**src/rtl/fetch_unit.sv**
```systemverilog
// Instruction fetch: requests the word at PC, latches it into IR and presents decode fields.
// Latency: MEM_ACK edge to VALID high is 1 cycle; STALL=0 in hold returns to request on the next edge.
// Backpressure: STALL freezes IR/PC_OUT/VALID while holding; optional watchdog via FETCH_TIMEOUT_EN.
module fetch_unit #(
    parameter logic [31:0] RESET_PC    = 32'h0000_0000,
    parameter int unsigned TIMEOUT_CYC = 255
) (
    input  logic        CLK,
    input  logic        RST_N,
    input  logic        STALL,
    input  logic        BR_TAKEN,
    input  logic [31:0] BR_TARGET,
    output logic [31:0] MEM_ADDR,
    output logic        MEM_RD,
    input  logic [31:0] MEM_DATA,
    input  logic        MEM_ACK,
    output logic [31:0] PC_OUT,
    output logic [5:0]  OPCODE,
    output logic [4:0]  DIR_A,
    output logic [4:0]  DIR_B,
    output logic [4:0]  DIR_WRA,
    output logic [15:0] IMD,
    output logic        VALID,
    output logic        ERR
);

    typedef enum logic {
        S_REQ  = 1'b0,
        S_HOLD = 1'b1
    } state_t;

    // The watchdog counter is 8 bits wide, so the limit must fit in 1..255.
    if (TIMEOUT_CYC < 1 || TIMEOUT_CYC > 255) begin : g_bad_timeout
        $error("fetch_unit: TIMEOUT_CYC must be in 1..255");
    end

    state_t      state_q, state_d;
    logic [31:0] pc_q, pc_d;
    logic [31:0] ir_q, ir_d;
    logic [31:0] pc_out_q, pc_out_d;
    logic        valid_q, valid_d;
    logic        mem_rd_q, mem_rd_d;

`ifdef FETCH_TIMEOUT_EN
    localparam logic [7:0] WDOG_LAST = 8'(TIMEOUT_CYC - 1);

    logic [7:0] wdog_cnt_q, wdog_cnt_d;
    logic       retry_q, retry_d;
    logic       err_q, err_d;
`endif

    // Next-state logic: branch redirect wins over everything, then the per-state behaviour.
    always_comb begin
        state_d  = state_q;
        pc_d     = pc_q;
        ir_d     = ir_q;
        pc_out_d = pc_out_q;
        valid_d  = valid_q;
`ifdef FETCH_TIMEOUT_EN
        wdog_cnt_d = wdog_cnt_q;
        retry_d    = 1'b0;
        err_d      = err_q;
`endif
        if (BR_TAKEN) begin
            // Any data returned in this cycle belongs to the wrong path and is dropped.
            pc_d    = {BR_TARGET[31:2], 2'b00};
            valid_d = 1'b0;
            state_d = S_REQ;
`ifdef FETCH_TIMEOUT_EN
            wdog_cnt_d = 8'd0;
`endif
        end else begin
            unique case (state_q)
                S_REQ: begin
`ifdef FETCH_TIMEOUT_EN
                    if (retry_q) begin
                        // Back-off cycle after a timeout: no request is outstanding, so ACK is meaningless.
                        wdog_cnt_d = 8'd0;
                    end else if (MEM_ACK) begin
                        ir_d       = MEM_DATA;
                        pc_out_d   = pc_q;
                        pc_d       = pc_q + 32'd4;
                        valid_d    = 1'b1;
                        state_d    = S_HOLD;
                        wdog_cnt_d = 8'd0;
                    end else if (wdog_cnt_q == WDOG_LAST) begin
                        // Give up on this request, drop the strobe for one cycle, then re-issue the same PC.
                        err_d      = 1'b1;
                        wdog_cnt_d = 8'd0;
                        retry_d    = 1'b1;
                    end else begin
                        wdog_cnt_d = wdog_cnt_q + 8'd1;
                    end
`else
                    if (MEM_ACK) begin
                        ir_d     = MEM_DATA;
                        pc_out_d = pc_q;
                        pc_d     = pc_q + 32'd4;
                        valid_d  = 1'b1;
                        state_d  = S_HOLD;
                    end
`endif
                end
                S_HOLD: begin
                    if (!STALL) begin
                        valid_d = 1'b0;
                        state_d = S_REQ;
                    end
                end
                default: begin
                    state_d = S_REQ;
                end
            endcase
        end

        // Strobe is active-low: asserted (0) whenever the next cycle is a live request.
`ifdef FETCH_TIMEOUT_EN
        mem_rd_d = (state_d == S_HOLD) | retry_d;
`else
        mem_rd_d = (state_d == S_HOLD);
`endif
    end

    // State and datapath registers; reset abandons any outstanding request immediately.
    always_ff @(posedge CLK or negedge RST_N) begin
        if (!RST_N) begin
            state_q  <= S_REQ;
            pc_q     <= RESET_PC;
            ir_q     <= 32'd0;
            pc_out_q <= 32'd0;
            valid_q  <= 1'b0;
            mem_rd_q <= 1'b0;
        end else begin
            state_q  <= state_d;
            pc_q     <= pc_d;
            ir_q     <= ir_d;
            pc_out_q <= pc_out_d;
            valid_q  <= valid_d;
            mem_rd_q <= mem_rd_d;
        end
    end

`ifdef FETCH_TIMEOUT_EN
    // Watchdog registers; ERR stays set until the next reset.
    always_ff @(posedge CLK or negedge RST_N) begin
        if (!RST_N) begin
            wdog_cnt_q <= 8'd0;
            retry_q    <= 1'b0;
            err_q      <= 1'b0;
        end else begin
            wdog_cnt_q <= wdog_cnt_d;
            retry_q    <= retry_d;
            err_q      <= err_d;
        end
    end

    assign ERR = err_q;
`else
    assign ERR = 1'b0;
`endif

    assign MEM_ADDR = pc_q;
    assign MEM_RD   = mem_rd_q;
    assign PC_OUT   = pc_out_q;
    assign VALID    = valid_q;
    assign OPCODE   = ir_q[31:26];
    assign DIR_A    = ir_q[25:21];
    assign DIR_B    = ir_q[20:16];
    assign DIR_WRA  = ir_q[15:11];
    assign IMD      = ir_q[15:0];

endmodule

```
**config.mk**
```make
export PLATFORM = ihp-sg13g2
export DESIGN_NAME = fetch_unit
export DESIGN_NICKNAME = d
export VERILOG_FILES = /design/src/rtl/fetch_unit.sv
export SDC_FILE = /design/constraint.sdc
export NUM_CORES = 1
export LEC_CHECK = 0
export BUFFER_PORTS_ARGS = -buffer_cell sg13g2_buf_2
export CORE_ASPECT_RATIO = 0.5
export CORE_MARGIN = 20
export CORE_UTILIZATION = 54
export CTS_CLUSTER_DIAMETER = 150
export CTS_CLUSTER_SIZE = 6
export DETAILED_ROUTE_END_ITERATION = 10
export PLACE_DENSITY_LB_ADDON = 0.15
export SETUP_SLACK_MARGIN = 0.02
export SLEW_MARGIN = 0
export SYNTH_ARGS = -nofsm -noshare
export SYNTH_HDL_FRONTEND = slang
export SYNTH_SLANG_ARGS = --single-unit
```
**constraint.sdc**
```tcl
create_clock -name CLK -period 2.6 [get_ports CLK]
set_input_delay 0.13 -clock CLK [delete_from_list [all_inputs] [get_ports CLK]]
set_output_delay 0.13 -clock CLK [all_outputs]
set_load 0.005 [all_outputs]
```
==> Word level (Yosys, flattened, before mapping) <==
Cells that the tools add are included.
W data, S select, Z words.
{ "totals": {"ff_bits": 98, "output_inout_bits": 104, "word_cells": 26} }
{ "classes": {"add_sub_neg": 1, "n_eq_ne": 3, "mux": 11, "bitwise_logic": 2, "reduce_logical": 4} }
{ "ops": {"columns": ["operator", "count"], "rows": [
  ["$mux W32", 3],
  ["$add A32 B3 Y32 const B", 1],
  ["$mux W1", 6],
  ["$ne A3 B3 Y1 const B", 2],
  ["$pmux W1 S2", 2],
  ["$reduce_and A2 Y1", 2],
  ["$reduce_and A3 Y1", 1],
  ["$ne A2 B2 Y1 const B", 1],
  ["$not A1 Y1", 2],
  ["$reduce_bool A2 Y1", 1]
]} }

==> Depth between registers and ports, before layout <==
Gate-level depths: netlist of run 1.
{ "depth": {"word_depth": 4, "ltp_mapped": 7, "mapped_depth_nobuf": 5} }

==> Worst setup path before layout of run 1 <==
Ideal clock, no wire load.
{ "synth_timing": {"path_type": "register -> register", "start": "register pc_q[5], in the netlist MEM_ADDR[5]", "end": "register pc_q[25], in the netlist MEM_ADDR[25]", "setup_ns": 0.128, "arrival_time_ns": 1.158, "required_ns": 2.472, "path_slack_ns": 1.314, "path_stages_with_launch": 7, "synth_period_minus_slack_ns": 1.286, "path_cell_list": "dfrbpq_1 -> nand4_1 -> nor4_2 -> buf_8 -> nand4_1 -> xor2_1 -> o21ai_1"} }
{ "synth_between": {"elab_chain_cells": 4} }
{ "synth_lines": {"columns": ["item", "line_no", "text"], "rows": [
  ["from (decl)", "38", "logic [31:0] pc_q, pc_d;"],
  ["from (signal assigned)", "135", "pc_q <= pc_d;"],
  ["$add A32 B3 Y32", "98", "pc_d = pc_q + 32'd4;"],
  ["$mux W32", "95", "if (MEM_ACK) begin"],
  ["$mux W32", "73", "unique case (state_q)"],
  ["$mux W32", "64", "if (BR_TAKEN) begin"]
]} }
No other way between the ends. The select of a mux whose other input is x is not followed.
A chain may end at the register's enable or synchronous reset.

==> Final worst setup path of run 1 <==
Ends and elaborated chain as after synthesis.

==> metrics.txt, run 1 <==
status=finished, violations left; failing checks=max-fanout violations; Worst Path Max Fanout=7; gpl congestion=0.5671; Yosys top cell area share=0.6102; Std-Cell Core Area=13,220 µm²; Syn Area/Cell=22.94 µm²; I/O pins=173; worst setup path end=MEM_ADDR[25]; Rows=21; Netlist Area Pre-Place=7546 µm²; Vias/cell=5.820; Metal2 WL=9304 µm; Cells after Synth=329; number of post-CTS setup repair buffers=0; slowest stage delay, CP=0.40 ns; Clock transition at path regs=0.03 ns; die outline height=123.6 µm; CTS H-tree depth=4; Post-CTS Resized=0; path depth of the worst reg2reg path=6; most used cell along the critical path=nand4_1; number of synthesized register bits=94; share of post-route cells with drive strength above 1=0.3544; # setup viols final=0; Area contributors post-synth=dfrbpq_1 (61%), mux2_1 (15%), xor2_1 (4.6%); largest net degree at the start of global routing=17; critical path arrival=1.94 ns; clk sinks=94; DR iter-0 viols=100; Worst VDD drop=10,200 µV; critical path type=reg2reg; worst flop-to-flop path endpoint=MEM_ADDR[25]; grt Metal4 use=0; Synth warnings=1; min-delay src=BR_TARGET[27]; Distinct cells, synth=29; power density over the cells=417.4 nW/µm²; Congestion Overflow GR=0; Cell Area, Placed=9047 µm²; Clock Skew=0.006375 ns; GRT Max-Usage Layer=Metal2; post-synthesis sequential area ratio=0.6102; type of origin of the critical path=flop; P&R area growth vs syn=32.77%; Die ar.=25,600 µm²; worst skew pair latency=0.29 ns; Worst Setup End Kind=flop; die width=207.2 µm; CTS Hold Buffers Added=12; DRC viols=0; Rel. slew slack=0.8388; Final nets=608; ant diodes=0; CP Cell Sequence=nand4_1, nor4_2, buf_1, nand4_1, xor2_1, o21ai_1; maxcap violations=0; Max clock buf depth=2; fmax=0.5623 GHz; Detailed Routing Iterations Pass 1=4; Metal4 wire length=327 µm; Worst R2R Start=MEM_ADDR[5]; fin crit share=0.6841; crit path launch=MEM_ADDR[5]; via count=3,137; Synth top cells by count=dfrbpq_1 (94), mux2_1 (63), nand2_1 (33), o21ai_1 (28), xor2_1 (24); HP Class=in2reg; worst-margin pin slew=0.4042 ns; Detail Route Antenna Nets=0; Worst Path Required=2.76 ns; ys flop type=dfrbpq_1; area of the multi-input gates=2629 µm²; Worst path slowest cell=nand4_1; design area=10,020 µm²; RSZ-0062 raised after global routing=false; leading area contributor after synthesis=dfrbpq_1; Storage cell area=4605 µm²; max-fanout violation count=1; Detail Placement HPWL=13,330 µm; starting density of the core=0.5707; R2R setup slack=0.82 ns; final setup TNS=0 ns; Tapcells=0; # port buffers=165; number of fill cells in the layout=508; Metal3 GRT Util=0.1344; DR WL Metal3=7337 µm; initial antenna violation count=0; pins over their slew limit=0; Root Driver=buf_8; post-layout min period=1.779 ns; top-count cell post-synth=dfrbpq_1; vias in the first global route=3,451; GR Metal2 Demand/Resource=0.2241; WL/cell=31.53 µm; Post-Route WL=16,990 µm; total track usage=0.08718; CTS tree=done; Leak Pwr=0.2910 µW; CTS buffer count=17; Final Hold Vio Count=0; first-pass GRT wire length=25,360 µm
-- registers in the layout, summed over array words and instances (netlist names) --
signal and flops:
MEM_ADDR 30, MEM_RD 1, VALID 1, PC_OUT 30
ir_q 32
-- through the flow --
| stage | hold WS [ns] | total power, µW | utilization | setup WS [ns] | cells |
|---|---|---|---|---|---|
| 2_1_floorplan | 0.2256 | 2540 | - | 1.314 | 333 |
| 5_1_grt | 0.0003945 | 4308 | 0.7578 | 0.6755 | 539 |
| 3_5_place_dp | 0.2984 | 2849 | 0.6842 | 0.8932 | 507 |
| 6_report | 0.01607 | 4182 | 0.7578 | 0.8215 | 539 |
| 4_1_cts | 0.002776 | 4214 | 0.7566 | 0.8659 | 538 |
| 3_3_place_gp | 0.2915 | 2828 | 0.6842 | 0.9444 | 507 |
-- cells in the final DEF (no fill, tap or decap), drive strengths merged --
cell type / synthesis / layout
nand3: 12 / 12
nand4: 12 / 12
dlygate4sd3: 0 / 13
a22oi: 1 / 1
xor2: 24 / 24
o21ai: 28 / 28
a21oi: 2 / 2
xnor2: 5 / 5
and3: 3 / 3
nand2b: 1 / 1
mux2: 64 / 64
nand2: 34 / 34
nor3: 2 / 2
nor2: 5 / 5
and4: 3 / 3
buf: 28 / 219
dfrbpq: 94 / 94
tielo: 1 / 5
inv: 2 / 4
nand3b: 1 / 1
nor4: 3 / 3
and2: 3 / 3
or4: 1 / 1
-- metal layers --
layer / part of all wire / up-vias
Metal1: - / 1626
Metal2: 0.55 / 1474
Metal3: 0.43 / 35
Metal4: 0.019 / 2
Metal5: 0.0014 / -
-- cell type report --
type                       count  share of cell area
tie                            5            0.003622
timing repair buffer         215              0.1974
clock inverter                 2            0.001087
sequential                    94              0.4596
inverter                       2            0.001087
multi-input combinational    204              0.2624
clock buffer                  17             0.07479
-- worst min path at each step --
| stage | end | depth (start not counted) |
|---|---|---|
| 6_report | MEM_ADDR[27] | 3 |
| 3_5_place_dp | MEM_ADDR[30] | 3 |
| 4_1_cts | ir_q[31] | 2 |
| 3_3_place_gp | MEM_ADDR[30] | 3 |
| 5_1_grt | MEM_ADDR[27] | 3 |
| 2_1_floorplan | MEM_ADDR[10] | 0 |
-- cell families (layout without fill, tap and decap cells) --
kind of cell,count (synthesis),count (layout),share of synthesized area
buffers and inverters,30,236,0.04039
AOI/OAI and AO/OA,31,31,0.03750
other,1,5,0.0009618
muxes,64,64,0.1541
DFF,94,94,0.6102
xor gates and xnor gates,29,29,0.05578
and+or+nand+nor,80,80,0.1010
-- critical path, delay by kind of cell (launching register included) --
kind | cells | cell delay, ns
flops | 1 | 0.27
compound gates | 1 | 0.09
simple gates | 3 | 0.93
buf+inv | 1 | 0.22
xor+xnor | 1 | 0.13
-- power by group --
group	switching, µW	total, µW	internal, µW
registers	108	2350	2240
clock network	417	1340	922
logic	197	496	299
Note: power is estimated with default switching activity, not from simulation.
==> run 2: changes to the inputs <==
--- a/config.mk
+++ b/config.mk
@@ -8,7 +8,7 @@
 export BUFFER_PORTS_ARGS = -buffer_cell sg13g2_buf_2
 export CORE_ASPECT_RATIO = 0.5
 export CORE_MARGIN = 20
-export CORE_UTILIZATION = 54
+export CORE_UTILIZATION = 45
 export CTS_CLUSTER_DIAMETER = 150
 export CTS_CLUSTER_SIZE = 6
 export DETAILED_ROUTE_END_ITERATION = 10
==> constraint.sdc (replaced) <==
create_clock -name CLK -period 1.6 [get_ports CLK]
set_input_delay 0.08 -clock CLK [delete_from_list [all_inputs] [get_ports CLK]]
set_output_delay 0.08 -clock CLK [all_outputs]
set_load 0.005 [all_outputs]
==> metrics.txt, run 2 (synthesized netlist as in run 1, its figures left out) <==
status=finished, violations left; failing checks=max-fanout violations; Worst Setup End Kind=flop; gpl congestion=0.5346 (-5.7%); initial antenna violation count=0 (unchanged); Detail Placement HPWL=13,060 µm (-2.0%); Leak Pwr=0.4155 µW (+43%); DR iter-0 viols=105 (+5.0%); CTS tree=done; ant diodes=0 (unchanged); via count=3,303 (+5.3%); total track usage=0.08183 (-0.005349); RSZ-0062 raised after global routing=true; power density over the cells=632.7 nW/µm² (+52%); path depth of the worst reg2reg path=6 (unchanged); Die ar.=29,360 µm² (+15%); critical path type=reg2reg; HP Class=in2reg; worst skew pair latency=0.30 ns (about the same); Worst Path Required=1.76 ns (-1.00 ns); Std-Cell Core Area=15,900 µm² (+20%); clk sinks=94 (unchanged); type of origin of the critical path=flop; Rel. slew slack=0.8734 (+0.03458); first-pass GRT wire length=26,690 µm (+5.3%); Root Driver=buf_8; fin crit share=0.8970 (+0.2130); post-layout min period=1.435 ns (-0.3433 ns); Worst Path Max Fanout=6 (-1); critical path arrival=1.59 ns (-0.35 ns); CTS buffer count=17 (unchanged); WHS=0.01749 ns (+0.001428 ns); I/O pins=173 (unchanged); worst flop-to-flop path endpoint=MEM_ADDR[30]; commonest non-fill, non-tap cell in the layout=buf_2; Tapcells=0 (unchanged); DRC viols=0 (unchanged); Worst R2R Start=MEM_ADDR[6]; Clock Skew=0.005668 ns (-0.0007075 ns); Post-Route WL=18,070 µm (+6.3%); starting density of the core=0.4746 (-0.09613); # setup viols final=0 (unchanged); final setup TNS=0 ns (unchanged); fmax=0.6968 GHz (+24%); min-delay src=BR_TAKEN; maxcap violations=0 (unchanged); Vias/cell=5.523 (-5.1%); Max clock buf depth=2 (unchanged); most frequent cells in the layout=buf_2 (169), dfrbpq_1 (94), mux2_1 (63), dlygate4sd3_1 (63), buf_1 (42); pins over their slew limit=0 (unchanged); number of fill cells in the layout=696 (+37%); CTS H-tree depth=4 (unchanged); die width=223.1 µm (+7.7%); largest net degree at the start of global routing=17 (unchanged); Final nets=667 (+9.7%); vias in the first global route=3,562 (+3.2%); Largest Register=ir_q; Detail Route Antenna Nets=0 (unchanged); worst hold path cell count=2 (-1); die outline height=131.6 µm (+6.5%); worst-margin pin slew=0.3175 ns (-0.08671 ns); share of post-route cells with drive strength above 1=0.3261 (-0.02827); R2R setup slack=0.16 ns (-0.66 ns); Clock transition at path regs=0.03 ns (about the same); max FFs per register=32 (unchanged); Congestion Overflow GR=0 (unchanged); Final Hold Vio Count=0 (unchanged); Rows=23 (+9.5%); max-fanout violation count=1 (unchanged); Detailed Routing Iterations Pass 1=4 (unchanged); P&R area growth vs syn=44.55%; WL/cell=30.21 µm (-4.2%); Worst VDD drop=15,690 µV (+54%); hold endpoint=MEM_ADDR[4]; # port buffers=165 (unchanged)
[run 2: repair_timing]
item | in CTS | in global routing
setup buffers | 0 | 1
setup endpoints to repair | 0 | 1
gates resized for setup | 0 | 0
hold buffers | 63 | 0
endpoints found under the hold margin | 63 | 0
[run 2: per-stage QoR]
| stage | power (µW) | cell area (µm²) | instances | util | setup slack [ns] |
|---|---|---|---|---|---|
| 6_report | 6902 | 10910 | 598 | 0.6861 | 0.1648 |
| 5_1_grt | 7131 | 10910 | 598 | 0.6861 | 0.01936 |
| 4_1_cts | 6934 | 10900 | 597 | 0.6856 | 0.1400 |
| 3_5_place_dp | 4624 | 9112 | 515 | 0.5731 | 0.1683 |
| 3_3_place_gp | 4611 | 9112 | 515 | 0.5731 | 0.1726 |
| 2_1_floorplan | 4128 | 7575 | 333 | - | 0.3136 |
[run 2: final cells by class]
type / instances / area, µm² / area share
tie: 5 / 36.29 / 0.003327
clock buffer: 17 / 749.3 / 0.06870
multi-input combinational: 204 / 2629 / 0.2410
clock inverter: 2 / 10.89 / 0.0009980
inverter: 2 / 10.89 / 0.0009980
timing repair buffer: 274 / 2867 / 0.2628
sequential: 94 / 4605 / 0.4222
[run 2: worst max-delay path: stages (launching register included)]
cell	delay, ns
dfrbpq_1	0.24
nand4_1	0.20
buf_1	0.15
nor4_2	0.26
nand4_1	0.22
xor2_1	0.14
o21ai_1	0.09
[run 2: how the worst max path moves through the flow]
stage / cells after the start / end / slack [ns] / startpoint
floorplan: 6 / MEM_ADDR[25] / 0.31 / MEM_ADDR[5]
global placement: 6 / MEM_ADDR[28] / 0.17 / MEM_ADDR[6]
detailed placement: 6 / MEM_ADDR[30] / 0.17 / MEM_ADDR[6]
CTS: 6 / MEM_ADDR[30] / 0.14 / MEM_ADDR[6]
global route: 6 / MEM_ADDR[14] / 0.02 / MEM_ADDR[6]
finish: 6 / MEM_ADDR[30] / 0.16 / MEM_ADDR[6]
[run 2: metal layers]
metal	vias up	GRT usage	wire length (µm)
Metal1	1748	-	-
Metal3	38	0.1233	7523
Metal2	1517	0.2133	10240
Metal5	-	0	0
Metal4	0	0	302
[run 2: report_power, final]
group          internal [µW]  switching (µW)  total [µW]
registers               3640             172        3810
logic                    555             339         895
clock network           1500             698        2200
total                   5690            1210        6900
==> run 3: changes to the inputs <==
--- a/config.mk
+++ b/config.mk
@@ -5,6 +5,7 @@
 export SDC_FILE = /design/constraint.sdc
 export NUM_CORES = 1
 export LEC_CHECK = 0
+export ABC_AREA = 1
 export BUFFER_PORTS_ARGS = -buffer_cell sg13g2_buf_2
 export CORE_ASPECT_RATIO = 0.5
 export CORE_MARGIN = 20
==> metrics.txt, run 3 <==
CTS tree=done; Max clock buf depth=2 (unchanged); top-count cell post-synth=dfrbpq_1; type of origin of the critical path=flop; pre-CTS setup slack=-0.4201 ns (-0.5883 ns); Crit path max-delay family=simple AND/OR/NAND/NOR gates; Flop pwr share=0.533 (-0.019); Worst path slowest cell=dfrbpq_2; power density over the cells=611.7 nW/µm² (-3.3%); final core occ=0.7183 (+0.03223); failing checks=max-fanout violations, negative setup slack; maxcap violations=0 (unchanged); Buf+Inv Stages, Crit Path=3 (+2); DR iter-0 viols=228 (+120%); fmax=0.4865 GHz (-30%); CP Cell Sequence=nand2_2, nor3_2, nand4_1, buf_2, nor3_2, nand4_1, nor3_2, nand4_1, nor3_2, nand4_1, buf_4, buf_1, nor3_2, nand3_1, nand2_1, nand3_1, nand2_1, nand2_1; slowest stage delay, CP=0.19 ns (-0.07 ns); clk sinks=94 (unchanged); Pint=5744 µW (+0.92%); share of post-route cells with drive strength above 1=0.3004 (-0.02569); most frequent cells in the layout=buf_2 (171), dfrbpq_1 (91), buf_1 (84); Final nets=815 (+22%); max FFs per register=32 (unchanged); worst-margin pin slew=0.2568 ns (-0.06066 ns); first-pass GRT wire length=30,080 µm (+13%); CTS H-tree depth=4 (unchanged); Tapcells=0 (unchanged); leading area contributor after synthesis=dfrbpq_1; Netlist Area Pre-Place=7744 µm² (+2.6%); Die ar.=29,940 µm² (+2.0%); Cells after Synth=447 (+36%); via count=3,982 (+21%); fin worst setup slack=-0.4555 ns (-0.6203 ns); Worst Path Required=1.78 ns (+0.02 ns); Root Driver=buf_8; Clock transition at path regs=0.03 ns (about the same); P&R area growth vs syn=49.41%; I/O pins=173 (unchanged); Worst VDD drop=22,570 µV (+44%); status=finished, violations left; CTS buffer count=17 (unchanged); ys flop type=dfrbpq_1; Clock Skew=0.004599 ns (-0.001069 ns); dpl cells=658 (+28%); Std-Cell Core Area=16,110 µm² (+1.3%); Post-Route WL=20,180 µm (+12%); # port buffers=165 (unchanged); Syn Area/Cell=17.32 µm² (-24%); most used cell along the critical path=nor3_2; critical path arrival=2.23 ns (+0.64 ns); Clock Power Share=0.330 (+0.012); Vias/cell=5.246 (-5.0%); Detail Route Antenna Nets=0 (unchanged); Comb power frac=0.137 (+0.007); ant diodes=0 (unchanged); pins over their slew limit=0 (unchanged); Layout Cells excl Fill=759 (+27%); initial antenna violation count=0 (unchanged); Detail Placement HPWL=14,560 µm (+11%); starting density of the core=0.4807 (+0.006130); worst skew pair latency=0.29 ns (about the same); WL/cell=26.59 µm (-12%); Detailed Routing Iterations Pass 1=4 (unchanged); post-layout min period=2.056 ns (+0.6203 ns); max-fanout violation count=1 (unchanged); switch share=0.1884 (+0.01315); fin crit share=1.285 (+0.3877); total track usage=0.08898 (+0.007150); # setup viols final=12 (+12); Rel. slew slack=0.8976 (+0.02419); die width=225.5 µm (+1.1%); RSZ-0062 raised after global routing=true; Synth warnings=1 (unchanged); Rows=23 (unchanged); largest net degree at the start of global routing=17 (unchanged); post-synthesis sequential area ratio=0.5947 (-0.01558); DRC viols=0 (unchanged); Area contributors post-synth=dfrbpq_1 (59%), mux2_1 (7.5%), nand2_1 (7.5%); Largest Register=ir_q; Congestion Overflow GR=0 (unchanged); Final Hold Vio Count=0 (unchanged); Leak Pwr=0.3820 µW (-8.1%); commonest non-fill, non-tap cell in the layout=buf_2; HP Class=in2reg; Distinct cells, synth=23 (-21%); critical path type=reg2reg; final setup TNS=-3.570 ns (-3.570 ns); NetSw=1334 µW (+10%); vias in the first global route=4,264 (+20%); Synth top cells by count=dfrbpq_1 (94), nand2_1 (80), inv_1 (49), nand3_1 (46), nor2_1 (45); Worst Path Max Fanout=3 (-3); gpl congestion=0.5454 (+2.0%); number of synthesized register bits=94 (unchanged); die outline height=132.8 µm (+0.91%); Worst Setup End Kind=flop; Yosys top cell area share=0.5947 (-0.01558)
## run 3: changes by cell type after synthesis, sizes merged, moves of 5 or more
cell,previous run,this run
nand2,34,84
nand4,12,5
mux2,64,32
xor2,24,0
xnor2,5,0
a21oi,2,37
o21ai,28,6
nand3,12,46
nor3,2,7
inv,2,51
nor2,5,47
## run 3: per-layer routing
layer,part of all wire,up-vias,wire [µm],GRT usage
Metal2,0.59,1809,11940,0.2404
Metal1,-,2124,-,-
Metal5,0,-,0,0
Metal4,0.014,0,281,0.002238
Metal3,0.39,49,7965,0.1276
## run 3: worst paths after layout
| path | slack [ns] | endpoint | cells past startpoint | from |
|---|---|---|---|---|
| worst max-delay path | -0.46 | MEM_ADDR[31] | 18 | MEM_ADDR[3] |
| worst min-delay path | 0.01 | MEM_ADDR[4] | 3 | BR_TARGET[4] |
| worst max register to register | -0.46 | MEM_ADDR[31] | 18 | MEM_ADDR[3] |
| worst min register to register | 0.29 | PC_OUT[2] | 2 | PC_OUT[2] |
| max in group asynchronous | 0.79 | PC_OUT[12] | 4 | RST_N |
| min in group asynchronous | 0.35 | PC_OUT[15] | 2 | RST_N |
## run 3: power by group through the flow
| stage | registers [µW] | logic [µW] | clock network (µW) |
|---|---|---|---|
| after floorplan | 3780 | 328 | 0 |
| after global placement | 3780 | 868 | 0 |
| after detailed placement | 3790 | 877 | 0 |
| after CTS | 3770 | 973 | 2360 |
| after global routing | 3800 | 1070 | 2450 |
| final | 3770 | 970 | 2330 |
## run 3: repair_timing
action | CTS | global route
setup buffers | 37 | 9
endpoints found under the hold margin | 56 | 1
hold buffers | 56 | 1
setup endpoints to repair | 13 | 19
resized for setup | 13 | 9
pin swaps | 7 | 7
## run 3: stage by stage
step           total power [µW]  hold slack [ns]  cell area (µm²)
2_1_floorplan              4112           0.1770             7782
3_3_place_gp               4648           0.2643             9616
3_5_place_dp               4666           0.2713             9616
4_1_cts                    7102         0.001402            11580
5_1_grt                    7325         0.001996            11570
6_report                   7078          0.01121            11570
## run 3: layout make-up
class,count,area (µm²)
Clock buffer,30,843.7
Timing Repair Buffer,306,3135
Sequential cell,94,4610
Multi-Input combinational cell,271,2642
Tie cell,5,36.29
Fill cell,740,4538
Inverter,51,292.1
Clock inverter,2,10.89
## run 3: logic make-up after synthesis
logic type	share of synthesized area
mux	0.07498
compound gates	0.05997
other cells	0.0009372
simple gates	0.2010
flops	0.5947
buf+inv	0.06842
## run 3: tightest hold or removal path, delay by kind of cell
family,cells,cell delay (ns)
buf+inv,1,0.06
simple gates,2,0.10
